This design was run with a modified .lib file in place of the original IHP SG13G2 PDK's. Gate delays, capacitances and power were changed (see the excerpt below), so these are not the results of the original IHP SG13G2. The PDK's .lef, .gds and wire RC files are unchanged.

### src/rtl/serial_subtractor.sv
// -----------------------------------------------------------------------------
// serial_subtractor
//   Bit-serial unsigned subtractor: diff = a - b (mod 2^WIDTH), LSB first,
//   one bit per clock through a full-subtractor cell and a borrow flip-flop.
//   A start pulse accepted in IDLE loads the operands. WIDTH edges later,
//   diff/bout are updated and done pulses high for one cycle.
//
//   Handshake: start is a request that is honoured only when busy=0, which is
//   the IDLE state. The operands a/b are captured on that accepting edge only.
//   A start seen while busy=1 is dropped, not queued. done is a one-cycle
//   qualifier meaning "diff/bout were just written". Between done pulses,
//   diff/bout hold the last completed result.
//
// Ports
//   clk    in   1      rising-edge clock
//   rst    in   1      synchronous active-high reset (aborts any operation)
//   start  in   1      load a/b and begin (IDLE only)
//   a      in   WIDTH  minuend
//   b      in   WIDTH  subtrahend
//   busy   out  1      registered, high while state != IDLE
//   done   out  1      registered one-cycle result strobe
//   diff   out  WIDTH  registered difference
//   bout   out  1      registered final borrow (1 when a < b, unsigned)
// -----------------------------------------------------------------------------
module serial_subtractor #(
    parameter int WIDTH = 8
) (
    input  logic             clk,
    input  logic             rst,
    input  logic             start,
    input  logic [WIDTH-1:0] a,
    input  logic [WIDTH-1:0] b,
    output logic             busy,
    output logic             done,
    output logic [WIDTH-1:0] diff,
    output logic             bout
);

    localparam int CW = (WIDTH > 1) ? $clog2(WIDTH) : 1;
    // Last bit index. With CW = clog2(WIDTH), this still fits when WIDTH is a
    // power of two, so count never has to reach WIDTH itself.
    localparam logic [CW-1:0] LAST = CW'(WIDTH - 1);

    typedef enum logic [1:0] {
        S_IDLE  = 2'd0,
        S_SHIFT = 2'd1,
        S_DONE  = 2'd2
    } state_t;

    state_t           state;
    state_t           next_state;
    logic [WIDTH-1:0] a_sr;
    logic [WIDTH-1:0] b_sr;
    logic [WIDTH-1:0] r_sr;
    logic             br;
    logic [CW-1:0]    count;

    // Full-subtractor cell on the current LSBs.
    logic d;
    logic br_next;
    logic last_bit;

    always_comb begin
        d        = a_sr[0] ^ b_sr[0] ^ br;
        br_next  = (~a_sr[0] & b_sr[0]) | (~(a_sr[0] ^ b_sr[0]) & br);
        last_bit = (count == LAST);
    end

    // Next-state logic.
    always_comb begin
        next_state = state;
        case (state)
            S_IDLE:  if (start) next_state = S_SHIFT;
            S_SHIFT: if (last_bit) next_state = S_DONE;
            S_DONE:  next_state = S_IDLE;
            default: next_state = S_IDLE;
        endcase
    end

    // State register.
    always_ff @(posedge clk) begin
        if (rst) begin
            state <= S_IDLE;
        end else begin
            state <= next_state;
        end
    end

    // Datapath and registered outputs.
    always_ff @(posedge clk) begin
        if (rst) begin
            a_sr  <= '0;
            b_sr  <= '0;
            r_sr  <= '0;
            br    <= 1'b0;
            count <= '0;
            busy  <= 1'b0;
            done  <= 1'b0;
            diff  <= '0;
            bout  <= 1'b0;
        end else begin
            // busy follows the state being entered so it is aligned with it.
            busy <= (next_state != S_IDLE);
            done <= (state == S_SHIFT) && last_bit;
            case (state)
                S_IDLE: begin
                    if (start) begin
                        a_sr  <= a;
                        b_sr  <= b;
                        r_sr  <= '0;
                        br    <= 1'b0;
                        count <= '0;
                    end
                end
                S_SHIFT: begin
                    a_sr  <= a_sr >> 1;
                    b_sr  <= b_sr >> 1;
                    r_sr  <= {d, r_sr[WIDTH-1:1]};
                    br    <= br_next;
                    // Wraps to zero after the last bit when WIDTH is a power
                    // of two. That is harmless because IDLE reloads count.
                    count <= count + 1'b1;
                    if (last_bit) begin
                        diff <= {d, r_sr[WIDTH-1:1]};
                        bout <= br_next;
                    end
                end
                default: ;
            endcase
        end
    end

endmodule
### config.mk
export PLATFORM = ihp-sg13g2
export DESIGN_NAME = serial_subtractor
export DESIGN_NICKNAME = d
export VERILOG_FILES = /design/src/rtl/serial_subtractor.sv
export SDC_FILE = /design/constraint.sdc
export NUM_CORES = 1
export LEC_CHECK = 0
export BUFFER_PORTS_ARGS = -buffer_cell sg13g2_buf_2
export CAP_MARGIN = 25
export CORE_UTILIZATION = 57
export CTS_BUF_LIST = sg13g2_buf_4 sg13g2_buf_8
export CTS_CLUSTER_SIZE = 7
export DETAILED_ROUTE_END_ITERATION = 7
export LIB_FILES = /design/modified/sg13g2_stdcell_typ_1p20V_25C.lib
export PLACE_DENSITY = 0.89
export REMOVE_ABC_BUFFERS = 1
export SYNTH_ARGS = -nofsm -noshare
export SYNTH_HDL_FRONTEND = slang
export SYNTH_SLANG_ARGS = --single-unit
### constraint.sdc
create_clock -name clk -period 1.7 [get_ports clk]
set_clock_uncertainty 0.1 [all_clocks]
set_input_delay 0.085 -clock clk [delete_from_list [all_inputs] [get_ports clk]]
set_output_delay 0.085 -clock clk [all_outputs]
set_load 0.05 [all_outputs]
### ihp-sg13g2_excerpts/config.mk
# From ihp-sg13g2/config.mk (excerpt)
# The design's config.mk overrides what is set with ?=.
export DONT_USE_CELLS += \
sg13g2_lgcp_1 \
sg13g2_sighold \
sg13g2_slgcp_1 \
sg13g2_dfrbp_2
export MIN_ROUTING_LAYER    ?= Metal2
export MAX_ROUTING_LAYER    ?= Metal5
### ihp-sg13g2_excerpts/tech.lef
# From ihp-sg13g2/lef/sg13g2_tech.lef (excerpt)
LAYER Metal2
  TYPE ROUTING ;
  DIRECTION VERTICAL ;
  PITCH 0.48 ;
  WIDTH 0.20 ;
END Metal2
LAYER Metal3
  TYPE ROUTING ;
  DIRECTION HORIZONTAL ;
  PITCH 0.42 ;
  WIDTH 0.20 ;
END Metal3
LAYER Metal4
  TYPE ROUTING ;
  DIRECTION VERTICAL ;
  PITCH 0.48 ;
  WIDTH 0.20 ;
END Metal4
LAYER Metal5
  TYPE ROUTING ;
  DIRECTION HORIZONTAL ;
  PITCH 0.42 ;
  WIDTH 0.20 ;
END Metal5
# From ihp-sg13g2/lef/sg13g2_stdcell.lef (excerpt)
SITE CoreSite
  CLASS CORE ;
  SIZE 0.48 BY 3.78 ;
END CoreSite
### ihp-sg13g2_excerpts/setRC.tcl
# From ihp-sg13g2/setRC.tcl (excerpt)
# Resistance in kohm and capacitance in pF, per um of wire. Final timing uses extracted values instead.
set_layer_rc -layer Metal2 -resistance 2.53519E-03 -capacitance 1.69121E-04
set_layer_rc -layer Metal3 -resistance 1.54329E-03 -capacitance 1.82832E-04
set_layer_rc -layer Metal4 -resistance 6.31424E-04 -capacitance 1.66454E-04
set_layer_rc -layer Metal5 -resistance 6.84051E-04 -capacitance 8.57431E-05
set_wire_rc -signal -resistance 2.07259E-03 -capacitance 1.73072E-04
set_wire_rc -clock -resistance 2.48603E-03 -capacitance 1.44812E-04
### ihp-sg13g2_excerpts/modified/cells.lib
/* modified .lib (not the original values) */
/* Excerpt of the modified library that the flow read. Cells: for some kinds of gate, the type with
   the most instances after synthesis of run 1. Some cells of the worst setup path after layout of
   run 1 are included. Delay tables are given for some arcs of that path, cut to the rows and
   columns near its slews and loads. The other tables are samples, cut to their first index points.
   Everything else is left out. */
/* /design/modified/sg13g2_stdcell_typ_1p20V_25C.lib (modified) */
library (sg13g2_stdcell_typ_1p20V_25C) {
  delay_model : table_lookup;
  capacitive_load_unit (1,pf);
  leakage_power_unit : "1pW";
  time_unit : "1ns";
  voltage_unit : "1V";
  input_threshold_pct_fall : 50;
  input_threshold_pct_rise : 50;
  nom_voltage : 1.2;
  output_threshold_pct_fall : 50;
  output_threshold_pct_rise : 50;
  slew_lower_threshold_pct_fall : 20;
  slew_lower_threshold_pct_rise : 20;
  slew_upper_threshold_pct_fall : 80;
  slew_upper_threshold_pct_rise : 80;
  power_lut_template (POWER_7x7ds1) {
    variable_1 : input_transition_time;
    variable_2 : total_output_net_capacitance;
  }
  lu_table_template (TIMING_DELAY_7x7ds1) {
    variable_1 : input_net_transition;
    variable_2 : total_output_net_capacitance;
  }
  power_lut_template (passive_POWER_7x1ds1) {
    variable_1 : input_transition_time;
  }
  cell (sg13g2_a21oi_1) {
    area : 9.072;
    pin (Y) {
      direction : "output";
      function : "!((A1*A2)+B1)";
      timing () {
        related_pin : "A2";
        timing_sense : negative_unate;
        timing_type : combinational;
        cell_fall (TIMING_DELAY_7x7ds1) {
          index_1 ("0.0186, 0.0966");
          index_2 ("0.001, 0.0234");
          values ( \
            "0.0559698, 0.176951", \
            "0.0928323, 0.224746" \
          );
        }
      }
    }
    pin (A1) {
      direction : "input";
      capacitance : 0.00295364;
    }
    pin (A2) {
      direction : "input";
      capacitance : 0.0029885;
    }
    pin (B1) {
      direction : "input";
      capacitance : 0.00282072;
    }
  }
  cell (sg13g2_a22oi_1) {
    area : 10.8486;
    cell_leakage_power : 173.581;
    pin (Y) {
      direction : "output";
      function : "!((A1*A2)+(B1*B2))";
      internal_power () {
        related_pin : "B2";
        rise_power (POWER_7x7ds1) {
          index_1 ("0.0186, 0.0966, 0.174");
          index_2 ("0.001, 0.0234, 0.039");
          values ( \
            "0.00295782, 0.00323712, 0.00322364", \
            "0.00265514, 0.00297866, 0.00304772", \
            "0.00271504, 0.00295647, 0.00294672" \
          );
        }
      }
    }
    pin (A1) {
      direction : "input";
      capacitance : 0.00304154;
    }
    pin (A2) {
      direction : "input";
      capacitance : 0.00303378;
    }
    pin (B1) {
      direction : "input";
      capacitance : 0.00297711;
    }
    pin (B2) {
      direction : "input";
      capacitance : 0.00295508;
    }
  }
  cell (sg13g2_and2_1) {
    area : 9.072;
    cell_leakage_power : 216.048;
    pin (X) {
      direction : "output";
      function : "(A*B)";
      timing () {
        related_pin : "A";
        timing_sense : positive_unate;
        timing_type : combinational;
        cell_rise (TIMING_DELAY_7x7ds1) {
          index_1 ("0.0186, 0.0966");
          index_2 ("0.001, 0.0234, 0.039");
          values ( \
            "0.08022, 0.163449, 0.21633", \
            "0.11917, 0.203576, 0.256365" \
          );
        }
      }
    }
    pin (A) {
      direction : "input";
      capacitance : 0.00300022;
    }
    pin (B) {
      direction : "input";
      capacitance : 0.00299262;
    }
  }
  cell (sg13g2_buf_1) {
    area : 7.2576;
    cell_leakage_power : 114.73;
    pin (X) {
      direction : "output";
      function : "A";
      timing () {
        related_pin : "A";
        timing_sense : positive_unate;
        timing_type : combinational;
        cell_fall (TIMING_DELAY_7x7ds1) {
          index_1 ("0.0186, 0.0966, 0.174");
          index_2 ("0.0234, 0.039");
          values ( \
            "0.144574, 0.191317", \
            "0.190462, 0.237294", \
            "0.219042, 0.266019" \
          );
        }
      }
    }
    pin (A) {
      direction : "input";
      capacitance : 0.00226339;
    }
  }
  cell (sg13g2_buf_2) {
    area : 9.072;
    pin (X) {
      direction : "output";
      function : "A";
      timing () {
        related_pin : "A";
        timing_sense : positive_unate;
        timing_type : combinational;
        cell_fall (TIMING_DELAY_7x7ds1) {
          index_1 ("0.0966, 0.174");
          index_2 ("0.001, 0.0468");
          values ( \
            "0.13042, 0.2146", \
            "0.162384, 0.249115" \
          );
        }
      }
    }
    pin (A) {
      direction : "input";
      capacitance : 0.00261926;
    }
  }
  cell (sg13g2_dfrbpq_1) {
    area : 48.9888;
    cell_leakage_power : 382.887;
    pin (Q) {
      direction : "output";
      function : "IQ";
      timing () {
        related_pin : "CLK";
        timing_sense : non_unate;
        timing_type : rising_edge;
        cell_rise (TIMING_DELAY_7x7ds1) {
          index_1 ("0.0186, 0.0966");
          index_2 ("0.0234, 0.039, 0.0648");
          values ( \
            "0.263652, 0.315198, 0.400723", \
            "0.309045, 0.360729, 0.445829" \
          );
        }
      }
    }
    pin (CLK) {
      direction : "input";
      capacitance : 0.00365598;
      internal_power () {
        rise_power (passive_POWER_7x1ds1) {
          index_1 ("0.0186, 0.0966");
          values ( \
            "0.00706995, 0.00682272" \
          );
        }
      }
    }
    pin (D) {
      direction : "input";
      capacitance : 0.0018739;
    }
    pin (RESET_B) {
      direction : "input";
      capacitance : 0.00671439;
    }
    ff (IQ,IQN) {
      clear : "RESET_B'";
      clocked_on : "CLK";
      next_state : "D";
    }
  }
  cell (sg13g2_inv_1) {
    area : 5.4432;
    cell_leakage_power : 90.7246;
    pin (Y) {
      direction : "output";
      function : "!(A)";
      timing () {
        related_pin : "A";
        timing_sense : negative_unate;
        timing_type : combinational;
        cell_rise (TIMING_DELAY_7x7ds1) {
          index_1 ("0.0186, 0.0966, 0.174");
          index_2 ("0.001, 0.0234");
          values ( \
            "0.0205647, 0.0848969", \
            "0.0398334, 0.127379", \
            "0.0494593, 0.16103" \
          );
        }
      }
    }
    pin (A) {
      direction : "input";
      capacitance : 0.0028101;
    }
  }
  cell (sg13g2_mux2_1) {
    area : 18.144;
    cell_leakage_power : 209.388;
    pin (X) {
      direction : "output";
      function : "(!S*A0)+(S*A1)";
      timing () {
        related_pin : "A0";
        timing_sense : positive_unate;
        timing_type : combinational;
        cell_rise (TIMING_DELAY_7x7ds1) {
          index_1 ("0.0186, 0.0966, 0.174");
          index_2 ("0.001, 0.0234");
          values ( \
            "0.0723191, 0.136964", \
            "0.104828, 0.169777", \
            "0.12695, 0.192716" \
          );
        }
      }
    }
    pin (A0) {
      direction : "input";
      capacitance : 0.00325324;
    }
    pin (A1) {
      direction : "input";
      capacitance : 0.00337499;
    }
    pin (S) {
      direction : "input";
      capacitance : 0.00590886;
    }
  }
  cell (sg13g2_nand2_1) {
    area : 7.2576;
    cell_leakage_power : 85.3079;
    pin (Y) {
      direction : "output";
      function : "!(A*B)";
      timing () {
        related_pin : "B";
        timing_sense : negative_unate;
        timing_type : combinational;
        cell_rise (TIMING_DELAY_7x7ds1) {
          index_1 ("0.0966, 0.174, 0.3294");
          index_2 ("0.001, 0.0234, 0.039");
          values ( \
            "0.0825338, 0.210887, 0.281261", \
            "0.104182, 0.265598, 0.343576", \
            "0.132802, 0.351315, 0.448725" \
          );
        }
      }
    }
    pin (A) {
      direction : "input";
      capacitance : 0.00406916;
    }
    pin (B) {
      direction : "input";
      capacitance : 0.00419915;
    }
  }
  cell (sg13g2_nand2b_1) {
    area : 9.072;
    pin (Y) {
      direction : "output";
      function : "!(!A_N*B)";
      timing () {
        related_pin : "A_N";
        timing_sense : positive_unate;
        timing_type : combinational;
        cell_fall (TIMING_DELAY_7x7ds1) {
          index_1 ("0.0186, 0.0966");
          index_2 ("0.001, 0.0234, 0.039");
          values ( \
            "0.0989875, 0.250724, 0.351969", \
            "0.149876, 0.302549, 0.404038" \
          );
        }
      }
    }
    pin (A_N) {
      direction : "input";
      capacitance : 0.00316147;
    }
    pin (B) {
      direction : "input";
      capacitance : 0.00426577;
    }
  }
  cell (sg13g2_nor2_1) {
    area : 7.2576;
    cell_leakage_power : 77.9481;
    pin (Y) {
      direction : "output";
      function : "!(A+B)";
      timing () {
        related_pin : "A";
        timing_sense : negative_unate;
        timing_type : combinational;
        cell_rise (TIMING_DELAY_7x7ds1) {
          index_1 ("0.0186, 0.0966, 0.174");
          index_2 ("0.001, 0.0234, 0.039");
          values ( \
            "0.0482401, 0.198855, 0.3021", \
            "0.0754522, 0.234646, 0.338239", \
            "0.0902382, 0.265875, 0.37079" \
          );
        }
      }
      internal_power () {
        related_pin : "B";
        rise_power (POWER_7x7ds1) {
          index_1 ("0.0186, 0.0966, 0.174");
          index_2 ("0.001, 0.0234");
          values ( \
            "0.00167468, 0.00198792", \
            "0.00161214, 0.00179802", \
            "0.00172767, 0.00178143" \
          );
        }
      }
    }
    pin (A) {
      direction : "input";
      capacitance : 0.00316231;
    }
    pin (B) {
      direction : "input";
      capacitance : 0.00303582;
    }
  }
  cell (sg13g2_o21ai_1) {
    area : 9.072;
    cell_leakage_power : 144.37;
    pin (Y) {
      direction : "output";
      function : "!((A1+A2)*B1)";
      timing () {
        related_pin : "A1";
        timing_sense : negative_unate;
        timing_type : combinational;
        cell_rise (TIMING_DELAY_7x7ds1) {
          index_1 ("0.0186, 0.0966, 0.174");
          index_2 ("0.001, 0.0234, 0.039");
          values ( \
            "0.0715204, 0.239281, 0.354153", \
            "0.102023, 0.273954, 0.389129", \
            "0.121856, 0.303629, 0.419225" \
          );
        }
      }
    }
    pin (A1) {
      direction : "input";
      capacitance : 0.0032704;
    }
    pin (A2) {
      direction : "input";
      capacitance : 0.00324038;
    }
    pin (B1) {
      direction : "input";
      capacitance : 0.00311334;
    }
  }
  cell (sg13g2_tiehi) {
    area : 7.2576;
    cell_leakage_power : 85.9378;
    pin (L_HI) {
      direction : "output";
      function : "1";
    }
  }
  cell (sg13g2_xnor2_1) {
    area : 14.5152;
    cell_leakage_power : 284.36;
    pin (Y) {
      direction : "output";
      function : "!(A^B)";
      timing () {
        related_pin : "A";
        timing_sense : non_unate;
        timing_type : combinational;
        cell_rise (TIMING_DELAY_7x7ds1) {
          index_1 ("0.0186, 0.0966, 0.174");
          index_2 ("0.001, 0.0234, 0.039");
          values ( \
            "0.0810502, 0.277758, 0.411757", \
            "0.122087, 0.325689, 0.46023", \
            "0.14758, 0.367087, 0.50279" \
          );
        }
      }
    }
    pin (A) {
      direction : "input";
      capacitance : 0.0075332;
    }
    pin (B) {
      direction : "input";
      capacitance : 0.00681834;
    }
  }
}
The following results are with the modified .lib, not the original.
---- Use of the excerpt's cells after synthesis of run 1 ----
instances and area
  cell                          count  area (sq um)
  dfrbpq_1                      39     1910.6
  nor2_1                        35     254.0
  nand2_1                       23     166.9
  a22oi_1                       17     184.4
  buf_1                         11     79.8
  inv_1                         11     59.9
  a21oi_1                       10     90.7
  o21ai_1                       10     90.7
  nand2b_1                      9      81.6
  mux2_1                        2      36.3
  xnor2_1                       2      29.0
  and2_1                        1      9.1
  buf_2                         1      9.1
  tiehi                         1      7.3
  types not in the excerpt (8)  22     275.8
  all cells                     194    3285.2

---- Cell delays on the worst setup path of the routed design of run 1 ----
Extracted parasitics: loads include the wires, and delays are computed at the effective capacitance, not at the whole load.
start of the path
  path kind ............................... register -> register
  launch clock arrival .................... 0.3132 ns
arcs
  cell      arc       edges         input wire delay (ns)  input slew (ns)  fanout  output load (pF)  arc delay (ns)
  dfrbpq_1  CLK -> Q  rise -> rise  0.0000                 0.0570           6       0.0262            0.2950
  nand4_1   D -> Y    rise -> fall  0.0004                 0.1333           1       0.0049            0.2363
  buf_2     A -> X    fall -> fall  0.0001                 0.1671           3       0.0211            0.1972
  nand2b_1  A_N -> Y  fall -> fall  0.0006                 0.0645           2       0.0059            0.1620
  buf_1     A -> X    fall -> fall  0.0000                 0.0918           6       0.0345            0.2207
  nand2_1   B -> Y    fall -> rise  0.0004                 0.1506           1       0.0040            0.1177
  a21oi_1   A2 -> Y   rise -> fall  0.0000                 0.0847           1       0.0033            0.1007
end of the path
  arrival time ............................ 1.6442 ns
  required time ........................... 1.7686 ns
  slack ................................... 0.1244 ns

The following results are with the modified .lib, not the original.
==> reports/metrics.yaml, run 1 <==
slew_viol_final: 0
grt_overflow_total: 0
path_cells: "nand4_1 > buf_2 > nand2b_1 > buf_1 > nand2_1 > a21oi_1"
clkSinkCount: 39
synth-seq-cells: 39
syn_to_final_growth_pct: 27.44
worstSetupStartpoint: "state[0]$_SDFF_PP0_"
finalHoldViolations: 0
busiest_layer: "Metal2"
crit_end: "diff[4]$_SDFFE_PP0P_"
antenna_found_initial: 0
num_rows: 19
die_h_um: 110.9
tns_ns: 0
globalplace.congestion: 0.4667
pin_count: 30
outcome: "finished, final reports clean"
r2r_cells: 6
ys_types: 22
cts_resized: 0
min_path_type: "in2reg"
metal4_usage_pct: 0.1963
die-area_um2: 12300
syn-mean-instance-area_um2: 16.94
worst_slew_pin_slew_ns: 0.2969
finalSetupViolCount: 0
fin_cells: 290
critPathLaunchType: "flip-flop"
grt_pass1_vias: 1581
clock_latency_ns: 0.32
p_per_area_nw_per_um2: 345.1
diodes: 0
gr-usage-all-layers_pct: 7.025
post-route-period-util_pct: 92.68
via_per_inst: 5.359
critPathMaxStageDelay_ns: 0.29
crit_required_ns: 1.77
metal2_usage_pct: 19.47
dieWidth_um: 110.9
io_buffers: 29
ys_warn_count: 1
cts_inserted_buffers: 9
multi_input_area_um2: 1181
grt_max_degree: 9
crit_fanout: 6
peakVddDrop_mv: 2.134
netlist.area_leader.share_pct: 58.16
initial_core_util_pct: 60.71
drtIter0Drc: 93
final_nets: 310
use_metal3_pct: 9.742
drive_gt1_share_pct: 14.83
endpoint_kind: "flip-flop"
critPathArrivalTime_ns: 1.64
core_area_um2: 5412
dp.cells: 268
fillerInstances: 226
crit_family: "simple AND/OR/NAND/NOR gates"
max_slew_margin_pct: 88.16
ys_seq_area_share_pct: 58.16
min_period_ns: 1.576
drv_cap: 0
p_leak_nw: 124.8
cp_slowest_cell: "dfrbpq_1"
synthTopCellsByArea: "dfrbpq_1 58%, nor2_1 7.7%, a22oi_1 5.6%"
nWellTaps: 0
wl_per_cell_um: 19.61
cts_buffer_depth: 2
postRouteAntennaNets: 0
worst-setup-path-type: "reg2reg"
dr_total_vias: 1554
cts_tree: "built"
timing.rr.start: "state[0]$_SDFF_PP0_"
h-tree-depth: 3
cp_num_buf_inv: 2
fmax_ghz: 0.6347
r2r_end: "diff[4]$_SDFFE_PP0P_"
syn_inst: 194
drv_fanout: 0
ff_latch_area_um2: 1911
drc: 0
reg2reg_slack_ns: 0.12
grt_pass1_wl_um: 9360
path_clk_slew_ns: 0.06
critical_path_depth: 6
mostFrequentLayoutCells: "39 x dfrbpq_1, 39 x tiehi, 35 x nor2_1"
routed_wirelength_um: 5686
netlist_area_um2: 3286
cts_root_buf: "buf_4"
dpl.hpwl_um: 4234
synth_largest_area_cell: "dfrbpq_1"
firstDrtPassIters: 4
## sequential cells by signal (all words and copies together), names as in the netlist
register and cells:
bout 1, r_sr 7, b_sr 8, count 3
state 2, a_sr 8, busy 1, diff 8
br 1
## synthesized netlist by cell type, drive strengths merged
cell	number
and2	1
a221oi	9
nor2	36
tiehi	1
a21o	1
nand2	23
xnor2	2
buf	14
o21ai	10
nand2b	9
mux2	2
a22oi	17
dfrbpq	39
nand4	1
nor2b	3
nor3	5
a21oi	10
inv	11
## power by group
part | switching (W) | total (W) | internal [W]
Combinational | 0.0000838 | 0.000149 | 0.0000650
Clock | 0.000224 | 0.000464 | 0.000240
Sequential | 0.0000147 | 0.000832 | 0.000817
## worst min path at each step
stage	from	end	slack, ns	cells after the start
finish	start	b_sr[5]$_SDFFE_PP0P_	0.04	4
global route	start	b_sr[5]$_SDFFE_PP0P_	0.05	4
CTS	start	b_sr[5]$_SDFFE_PP0P_	0.02	4
detailed placement	b[7]	b_sr[7]$_SDFFE_PP0P_	0.25	3
global placement	a[7]	a_sr[7]$_SDFFE_PP0P_	0.23	3
floorplan	rst	bout$_SDFFE_PP0P_	0.05	1
## worst register-to-register path, stage delays in order (launching register included)
cell      delay [ns]
dfrbpq_1        0.29
nand4_1         0.24
buf_2           0.20
nand2b_1        0.16
buf_1           0.22
nand2_1         0.12
a21oi_1         0.10
## area by class of cell
| class | instances | share of cell area (%) |
|---|---|---|
| sequential | 39 | 45.62 |
| multi-input combinational | 129 | 28.21 |
| timing repair buffer | 62 | 14.51 |
| tie | 39 | 6.759 |
| clock buffer | 10 | 3.466 |
| inverter | 11 | 1.430 |
## metal layers
metal | routed length, um | vias to the layer above | share of wire, %
Metal1 | - | 848 | -
Metal2 | 3303 | 669 | 58
Metal3 | 2209 | 37 | 39
Metal4 | 172 | 0 | 3.0
Metal5 | 0 | - | 0
## through the flow
stage	total power (W)	hold WS (ns)	util, %	setup WS [ns]	cell area [um^2]
after global placement	0.0009672	0.2294	71.20	0.2151	3854
final	0.001445	0.04183	77.37	0.1244	4188
after floorplan	0.0009187	0.05214	-	-0.2291	3435
after global routing	0.001515	0.05131	77.37	-0.02007	4188
after CTS	0.001454	0.02032	77.20	0.05332	4179
after detailed placement	0.0009721	0.2455	71.20	0.1115	3854
## logic make-up (layout without fill, tap and decap cells)
logic type / after synthesis / after routing / synth area share, %
AOI/OAI and AO/OA: 47 / 47 / 15.50
xor gates and xnor gates: 2 / 2 / 0.8837
buffers and inverters: 25 / 83 / 5.689
DFF: 39 / 39 / 58.16
muxes: 2 / 2 / 1.105
other: 1 / 39 / 0.2209
and+or+nand+nor: 78 / 78 / 18.45
## timing repair
item | in CTS | in global routing
hold buffers | 11 | 0
setup buffers | 0 | 1
hold endpoints to repair | 13 | 0
endpoints found under the setup margin | 0 | 10
Power figures use the tool's default switching activity.
==> run 2, diff against run 1 <==
BUFFER_PORTS_ARGS = -buffer_cell sg13g2_buf_4   (was -buffer_cell sg13g2_buf_2)
The following results are with the modified .lib, not the original.
==> reports/metrics.yaml, run 2 (synthesized netlist as in run 1, its figures left out) <==
critPathArrivalTime_ns: 1.65  # about the same
core_area_um2: 5412  # unchanged
die_h_um: 110.9  # unchanged
r2r_cells: 6  # unchanged
endpoint_kind: "flip-flop"
mostFrequentLayoutCells: "40 x buf_4, 39 x tiehi, 38 x dfrbpq_1"
gr-usage-all-layers_pct: 7.607  # +0.58 points
cts_inserted_buffers: 9  # unchanged
total_power_w: 0.001474  # +2.0%
initial_core_util_pct: 60.71  # unchanged
fillerInstances: 207  # -8.4%
min_path_type: "in2reg"
reg2reg_slack_ns: 0.1  # -0.03 ns
r2r_end: "diff[1]$_SDFFE_PP0P_"
finalSetupViolCount: 0  # unchanged
finalHoldViolations: 0  # unchanged
clock_latency_ns: 0.31  # about the same
drc: 0  # unchanged
hp-start: "a[1]"
nWellTaps: 0  # unchanged
fin_util_pct: 80.79  # +3.4 points
pin_count: 30  # unchanged
critPathLaunchType: "flip-flop"
worst_slew_pin_slew_ns: 0.2451  # -0.05175 ns
reg.largest.list: "a_sr x8, b_sr x8, diff x8"
slew_viol_final: 0  # unchanged
dr_total_vias: 1658  # +6.7%
firstDrtPassIters: 4  # unchanged
dpl.hpwl_um: 4682  # +11%
final_nets: 311  # +0.32%
layout_commonest_cell: "buf_4"
crit_required_ns: 1.75  # -0.02 ns
num_rows: 19  # unchanged
syn_to_final_growth_pct: 33.08
max_slew_margin_pct: 90.22  # +2.1 points
drv_fanout: 0  # unchanged
drv_cap: 0  # unchanged
antenna_found_initial: 0  # unchanged
multi_input_area_um2: 1187  # +0.46%
dieWidth_um: 110.9  # unchanged
timing.rr.start: "count[0]$_SDFFE_PP0P_"
peakVddDrop_mv: 3.052  # +43%
diodes: 0  # unchanged
p_leak_nw: 115.8  # -7.2%
path_clk_slew_ns: 0.06  # about the same
fmax_ghz: 0.6242  # -1.7%
routed_wirelength_um: 6336  # +11%
ff_latch_area_um2: 1912  # about the same
globalplace.congestion: 0.4678  # +0.24%
grt_pass1_vias: 1680  # +6.3%
crit_fanout: 8  # +2
drive_gt1_share_pct: 16.84  # +2.0 points
h-tree-depth: 3  # unchanged
fin_cells: 291  # +0.34%
die-area_um2: 12300  # unchanged
p_per_area_nw_per_um2: 337.0  # -2.3%
cts_buffer_depth: 2  # unchanged
io_buffers: 29  # unchanged
cts_tree: "built"
tns_ns: 0  # unchanged
grt_max_degree: 9  # unchanged
post-route-period-util_pct: 94.24  # +1.6 points
drtIter0Drc: 149  # +60%
cts_root_buf: "buf_4"
whs_endpoint: "a_sr[1]$_SDFFE_PP0P_"
outcome: "finished, final reports clean"
grt_pass1_wl_um: 10270  # +9.8%
dp.cells: 268  # unchanged
grt_overflow_total: 0  # unchanged
via_per_inst: 5.698  # +6.3%
min_path_cells: 5  # +1
clkSinkCount: 39  # unchanged
min_period_ns: 1.602  # +0.02646 ns
postRouteAntennaNets: 0  # unchanged
worst-setup-path-type: "reg2reg"
wl_per_cell_um: 21.77  # +11%
==> run 2: cell count changes in the layout (fill, tap and decap cells not counted), sizes merged <==
cell | before | now
buf | 61 | 62
==> run 2: power by group <==
group          switching [W]  internal, W  total, W
combinational      0.0000880    0.0000764  0.000164
sequential         0.0000155     0.000817  0.000833
clock               0.000236     0.000241  0.000477
total               0.000339      0.00113   0.00147
==> run 2: metal layers <==
layer	vias up	routed length [um]	part of all wire [%]	global-route usage [%]
Metal1	845	-	-	-
Metal2	750	3604	57	21.75
Metal3	60	2317	37	9.977
Metal4	3	382	6.0	0.3141
Metal5	-	30	0.47	0
==> run 2: final cells by class <==
class | instances | area share, %
Clock buffer | 10 | 3.320
Multi-Input combinational cell | 129 | 27.14
Tie cell | 39 | 6.473
Sequential cell | 39 | 43.73
Timing Repair Buffer | 63 | 17.97
Inverter | 11 | 1.369
==> run 2: worst max path at each step <==
stage | startpoint | to | slack (ns) | cells after the start
3_5_place_dp | state[0]$_SDFF_PP0_ | diff[1]$_SDFFE_PP0P_ | 0.07 | 6
4_1_cts | state[0]$_SDFF_PP0_ | diff[1]$_SDFFE_PP0P_ | 0.04 | 6
5_1_grt | count[0]$_SDFFE_PP0P_ | diff[1]$_SDFFE_PP0P_ | -0.01 | 6
6_report | count[0]$_SDFFE_PP0P_ | diff[1]$_SDFFE_PP0P_ | 0.1 | 6
2_1_floorplan | state[0]$_SDFF_PP0_ | bout$_SDFFE_PP0P_ | -0.23 | 4
3_3_place_gp | state[0]$_SDFF_PP0_ | a_sr[5]$_SDFFE_PP0P_ | 0.18 | 5
==> run 2: critical path, cell delays in order (launching register included) <==
cell      delay (ns)
dfrbpq_1        0.30
nand4_1         0.30
buf_2           0.20
nor2_2          0.09
buf_4           0.21
nand2_1         0.12
a21oi_1         0.12
==> run 2: metrics by stage <==
| stage | hold WS (ns) | instance area, um^2 | worst slack [ns] |
|---|---|---|---|
| 2_1_floorplan | 0.05214 | 3435 | -0.2291 |
| 3_3_place_gp | 0.2081 | 4015 | 0.1840 |
| 3_5_place_dp | 0.2156 | 4015 | 0.06916 |
| 4_1_cts | 0.008011 | 4324 | 0.04156 |
| 5_1_grt | 0.04874 | 4373 | -0.01323 |
| 6_report | 0.06658 | 4373 | 0.09792 |
==> run 2: what timing repair did <==
item	CTS	global route
setup buffers	0	2
endpoints found under the setup margin	0	16
hold buffers	10	1
hold endpoints to repair	10	1
gates resized for setup	0	6
==> run 3, diff against run 2 <==
CORE_ASPECT_RATIO = 1.4   (was not set)
The following results are with the modified .lib, not the original.
==> reports/metrics.yaml, run 3 (synthesized netlist as in run 1, its figures left out) <==
outcome: "finished, final reports clean"
drive_gt1_share_pct: 15.17  # -1.7 points
via_per_inst: 5.497  # -3.5%
endpoint_kind: "flip-flop"
cts_tree: "built"
p_per_area_nw_per_um2: 336.1  # -0.28%
slew_viol_final: 0  # unchanged
min_path_cells: 5  # unchanged
globalplace.congestion: 0.4887  # +4.5%
worst-setup-path-type: "reg2reg"
p_sw_w: 0.0003292  # -3.0%
peakVddDrop_mv: 2.837  # -7.1%
worstSetupStartpoint: "state[0]$_SDFF_PP0_"
postRouteAntennaNets: 0  # unchanged
crit_required_ns: 1.76  # about the same
pwr-share-comb_pct: 11.2  # about the same
dr_total_vias: 1594  # -3.9%
timing.rr.start: "state[0]$_SDFF_PP0_"
cp_num_buf_inv: 2  # unchanged
pin_count: 30  # unchanged
crit_fanout: 8  # unchanged
p_seq_share_pct: 56.9  # +0.4 points
grt_max_degree: 9  # unchanged
final_nets: 310  # -0.32%
tns_ns: 0  # unchanged
worst_slew_pin_slew_ns: 0.3590  # +0.1139 ns
r2r_end: "diff[5]$_SDFFE_PP0P_"
cts_buffer_depth: 2  # unchanged
nWellTaps: 0  # unchanged
h-tree-depth: 3  # unchanged
gr-usage-all-layers_pct: 7.720  # +0.11 points
wl_metal4_um: 259  # -32%
num_rows: 23  # +4
cts_resized: 0  # unchanged
critPathArrivalTime_ns: 1.65  # about the same
path_cells: "nand4_1 > buf_1 > nand2b_1 > buf_4 > nand2_1 > a21oi_1"
finalHoldViolations: 0  # unchanged
dpl.hpwl_um: 4500  # -3.9%
cts_inserted_buffers: 9  # unchanged
initial_core_util_pct: 59.20  # -1.5 points
metal2_length_um: 3528  # -2.1%
p_leak_nw: 126.4  # +9.2%
clock_latency_ns: 0.32  # about the same
mostFrequentLayoutCells: "40 x buf_4, 39 x dfrbpq_1, 39 x tiehi"
r2r_cells: 6  # unchanged
diodes: 0  # unchanged
cp_slowest_cell: "dfrbpq_1"
dieWidth_um: 99.17  # -11%
drv_fanout: 0  # unchanged
path_clk_slew_ns: 0.06  # about the same
grt_pass1_vias: 1686  # +0.36%
critPathLaunchType: "flip-flop"
syn_to_final_growth_pct: 32.47
reg.largest.list: "a_sr x8, b_sr x8, diff x8"
fin_util_pct: 78.42  # -2.4 points
io_buffers: 29  # unchanged
die_h_um: 124.8  # +13%
clkPwrFrac_pct: 31.9  # -0.4 points
whs_endpoint: "a_sr[1]$_SDFFE_PP0P_"
critPathMaxStageDelay_ns: 0.32  # +0.02 ns
wl_metal3_um: 2348  # +1.3%
min_path_type: "in2reg"
drtIter0Drc: 141  # -5.4%
routed_wirelength_um: 6136  # -3.2%
grt_pass1_wl_um: 10120  # -1.5%
core_area_um2: 5550  # +2.5%
internal_power_w: 0.001134  # about the same
max_slew_margin_pct: 85.68  # -4.5 points
die-area_um2: 12380  # +0.61%
crit_family: "simple AND/OR/NAND/NOR gates"
wl_per_cell_um: 21.16  # -2.8%
drv_cap: 0  # unchanged
min_period_ns: 1.591  # -0.01130 ns
hp-start: "a[1]"
cts_root_buf: "buf_4"
fmax_ghz: 0.6286  # +0.71%
reg2reg_slack_ns: 0.11  # about the same
firstDrtPassIters: 4  # unchanged
layout_commonest_cell: "buf_4"
finalSetupViolCount: 0  # unchanged
antenna_found_initial: 0  # unchanged
post-route-period-util_pct: 93.58  # -0.66 points
switching_share_pct: 22.50  # -0.52 points
drc: 0  # unchanged
grt_overflow_total: 0  # unchanged
clkSinkCount: 39  # unchanged
-- run 3: timing repair --
action                                 4_1_cts  5_1_grt
setup buffers                                0        1
endpoints found under the hold margin       13        0
hold buffers                                11        0
setup endpoints to repair                    0        4
-- run 3: power groups by stage --
stage	clock, W	sequential, W	combinational [W]
2_1_floorplan	0	0.000848	0.0000708
3_3_place_gp	0	0.000844	0.000136
3_5_place_dp	0	0.000846	0.000139
4_1_cts	0.000473	0.000832	0.000158
5_1_grt	0.000513	0.000834	0.000182
6_report	0.000466	0.000833	0.000164
-- run 3: worst max-delay path by stage --
stage                                      end  slack [ns]  depth (start not counted)
final                     diff[5]$_SDFFE_PP0P_        0.11                          6
after floorplan              bout$_SDFFE_PP0P_       -0.23                          4
after global routing      diff[5]$_SDFFE_PP0P_       -0.01                          6
after global placement    diff[0]$_SDFFE_PP0P_        0.26                          5
after detailed placement  diff[5]$_SDFFE_PP0P_        0.15                          6
after CTS                 diff[5]$_SDFFE_PP0P_        0.12                          6
-- run 3: per-layer routing --
layer   share of wire [%]  GRT usage, %
Metal3                 38         10.81
Metal5                  0             0
Metal4                4.2        0.1536
Metal2                 57         20.93
-- run 3: cell type report --
cell class | instances | area (um^2)
fillers | 226 | 1198
inverters | 11 | 59.88
clock buffers | 10 | 145.2
multi-input cells | 129 | 1181
repair buffers | 62 | 772.9
tie cells | 39 | 283.0
flip-flops and latches | 39 | 1911
-- run 3: through the flow --
stage | std cells | instance area, um^2 | hold slack, ns | worst slack [ns] | total power [W]
CTS | 289 | 4345 | 0.03359 | 0.1214 | 0.001463
floorplan | 218 | 3435 | 0.05214 | -0.2291 | 0.0009187
global route | 290 | 4353 | 0.06066 | -0.01319 | 0.001530
global placement | 268 | 4021 | 0.2077 | 0.2561 | 0.0009797
detailed placement | 268 | 4021 | 0.2068 | 0.1535 | 0.0009843
finish | 290 | 4353 | 0.05120 | 0.1092 | 0.001463
-- run 3: tightest hold or removal path: stages --
cell,delay (ns)
buf_4,0.08
nor2_1,0.07
a22oi_1,0.08
nor2_1,0.07
nor3_1,0.06
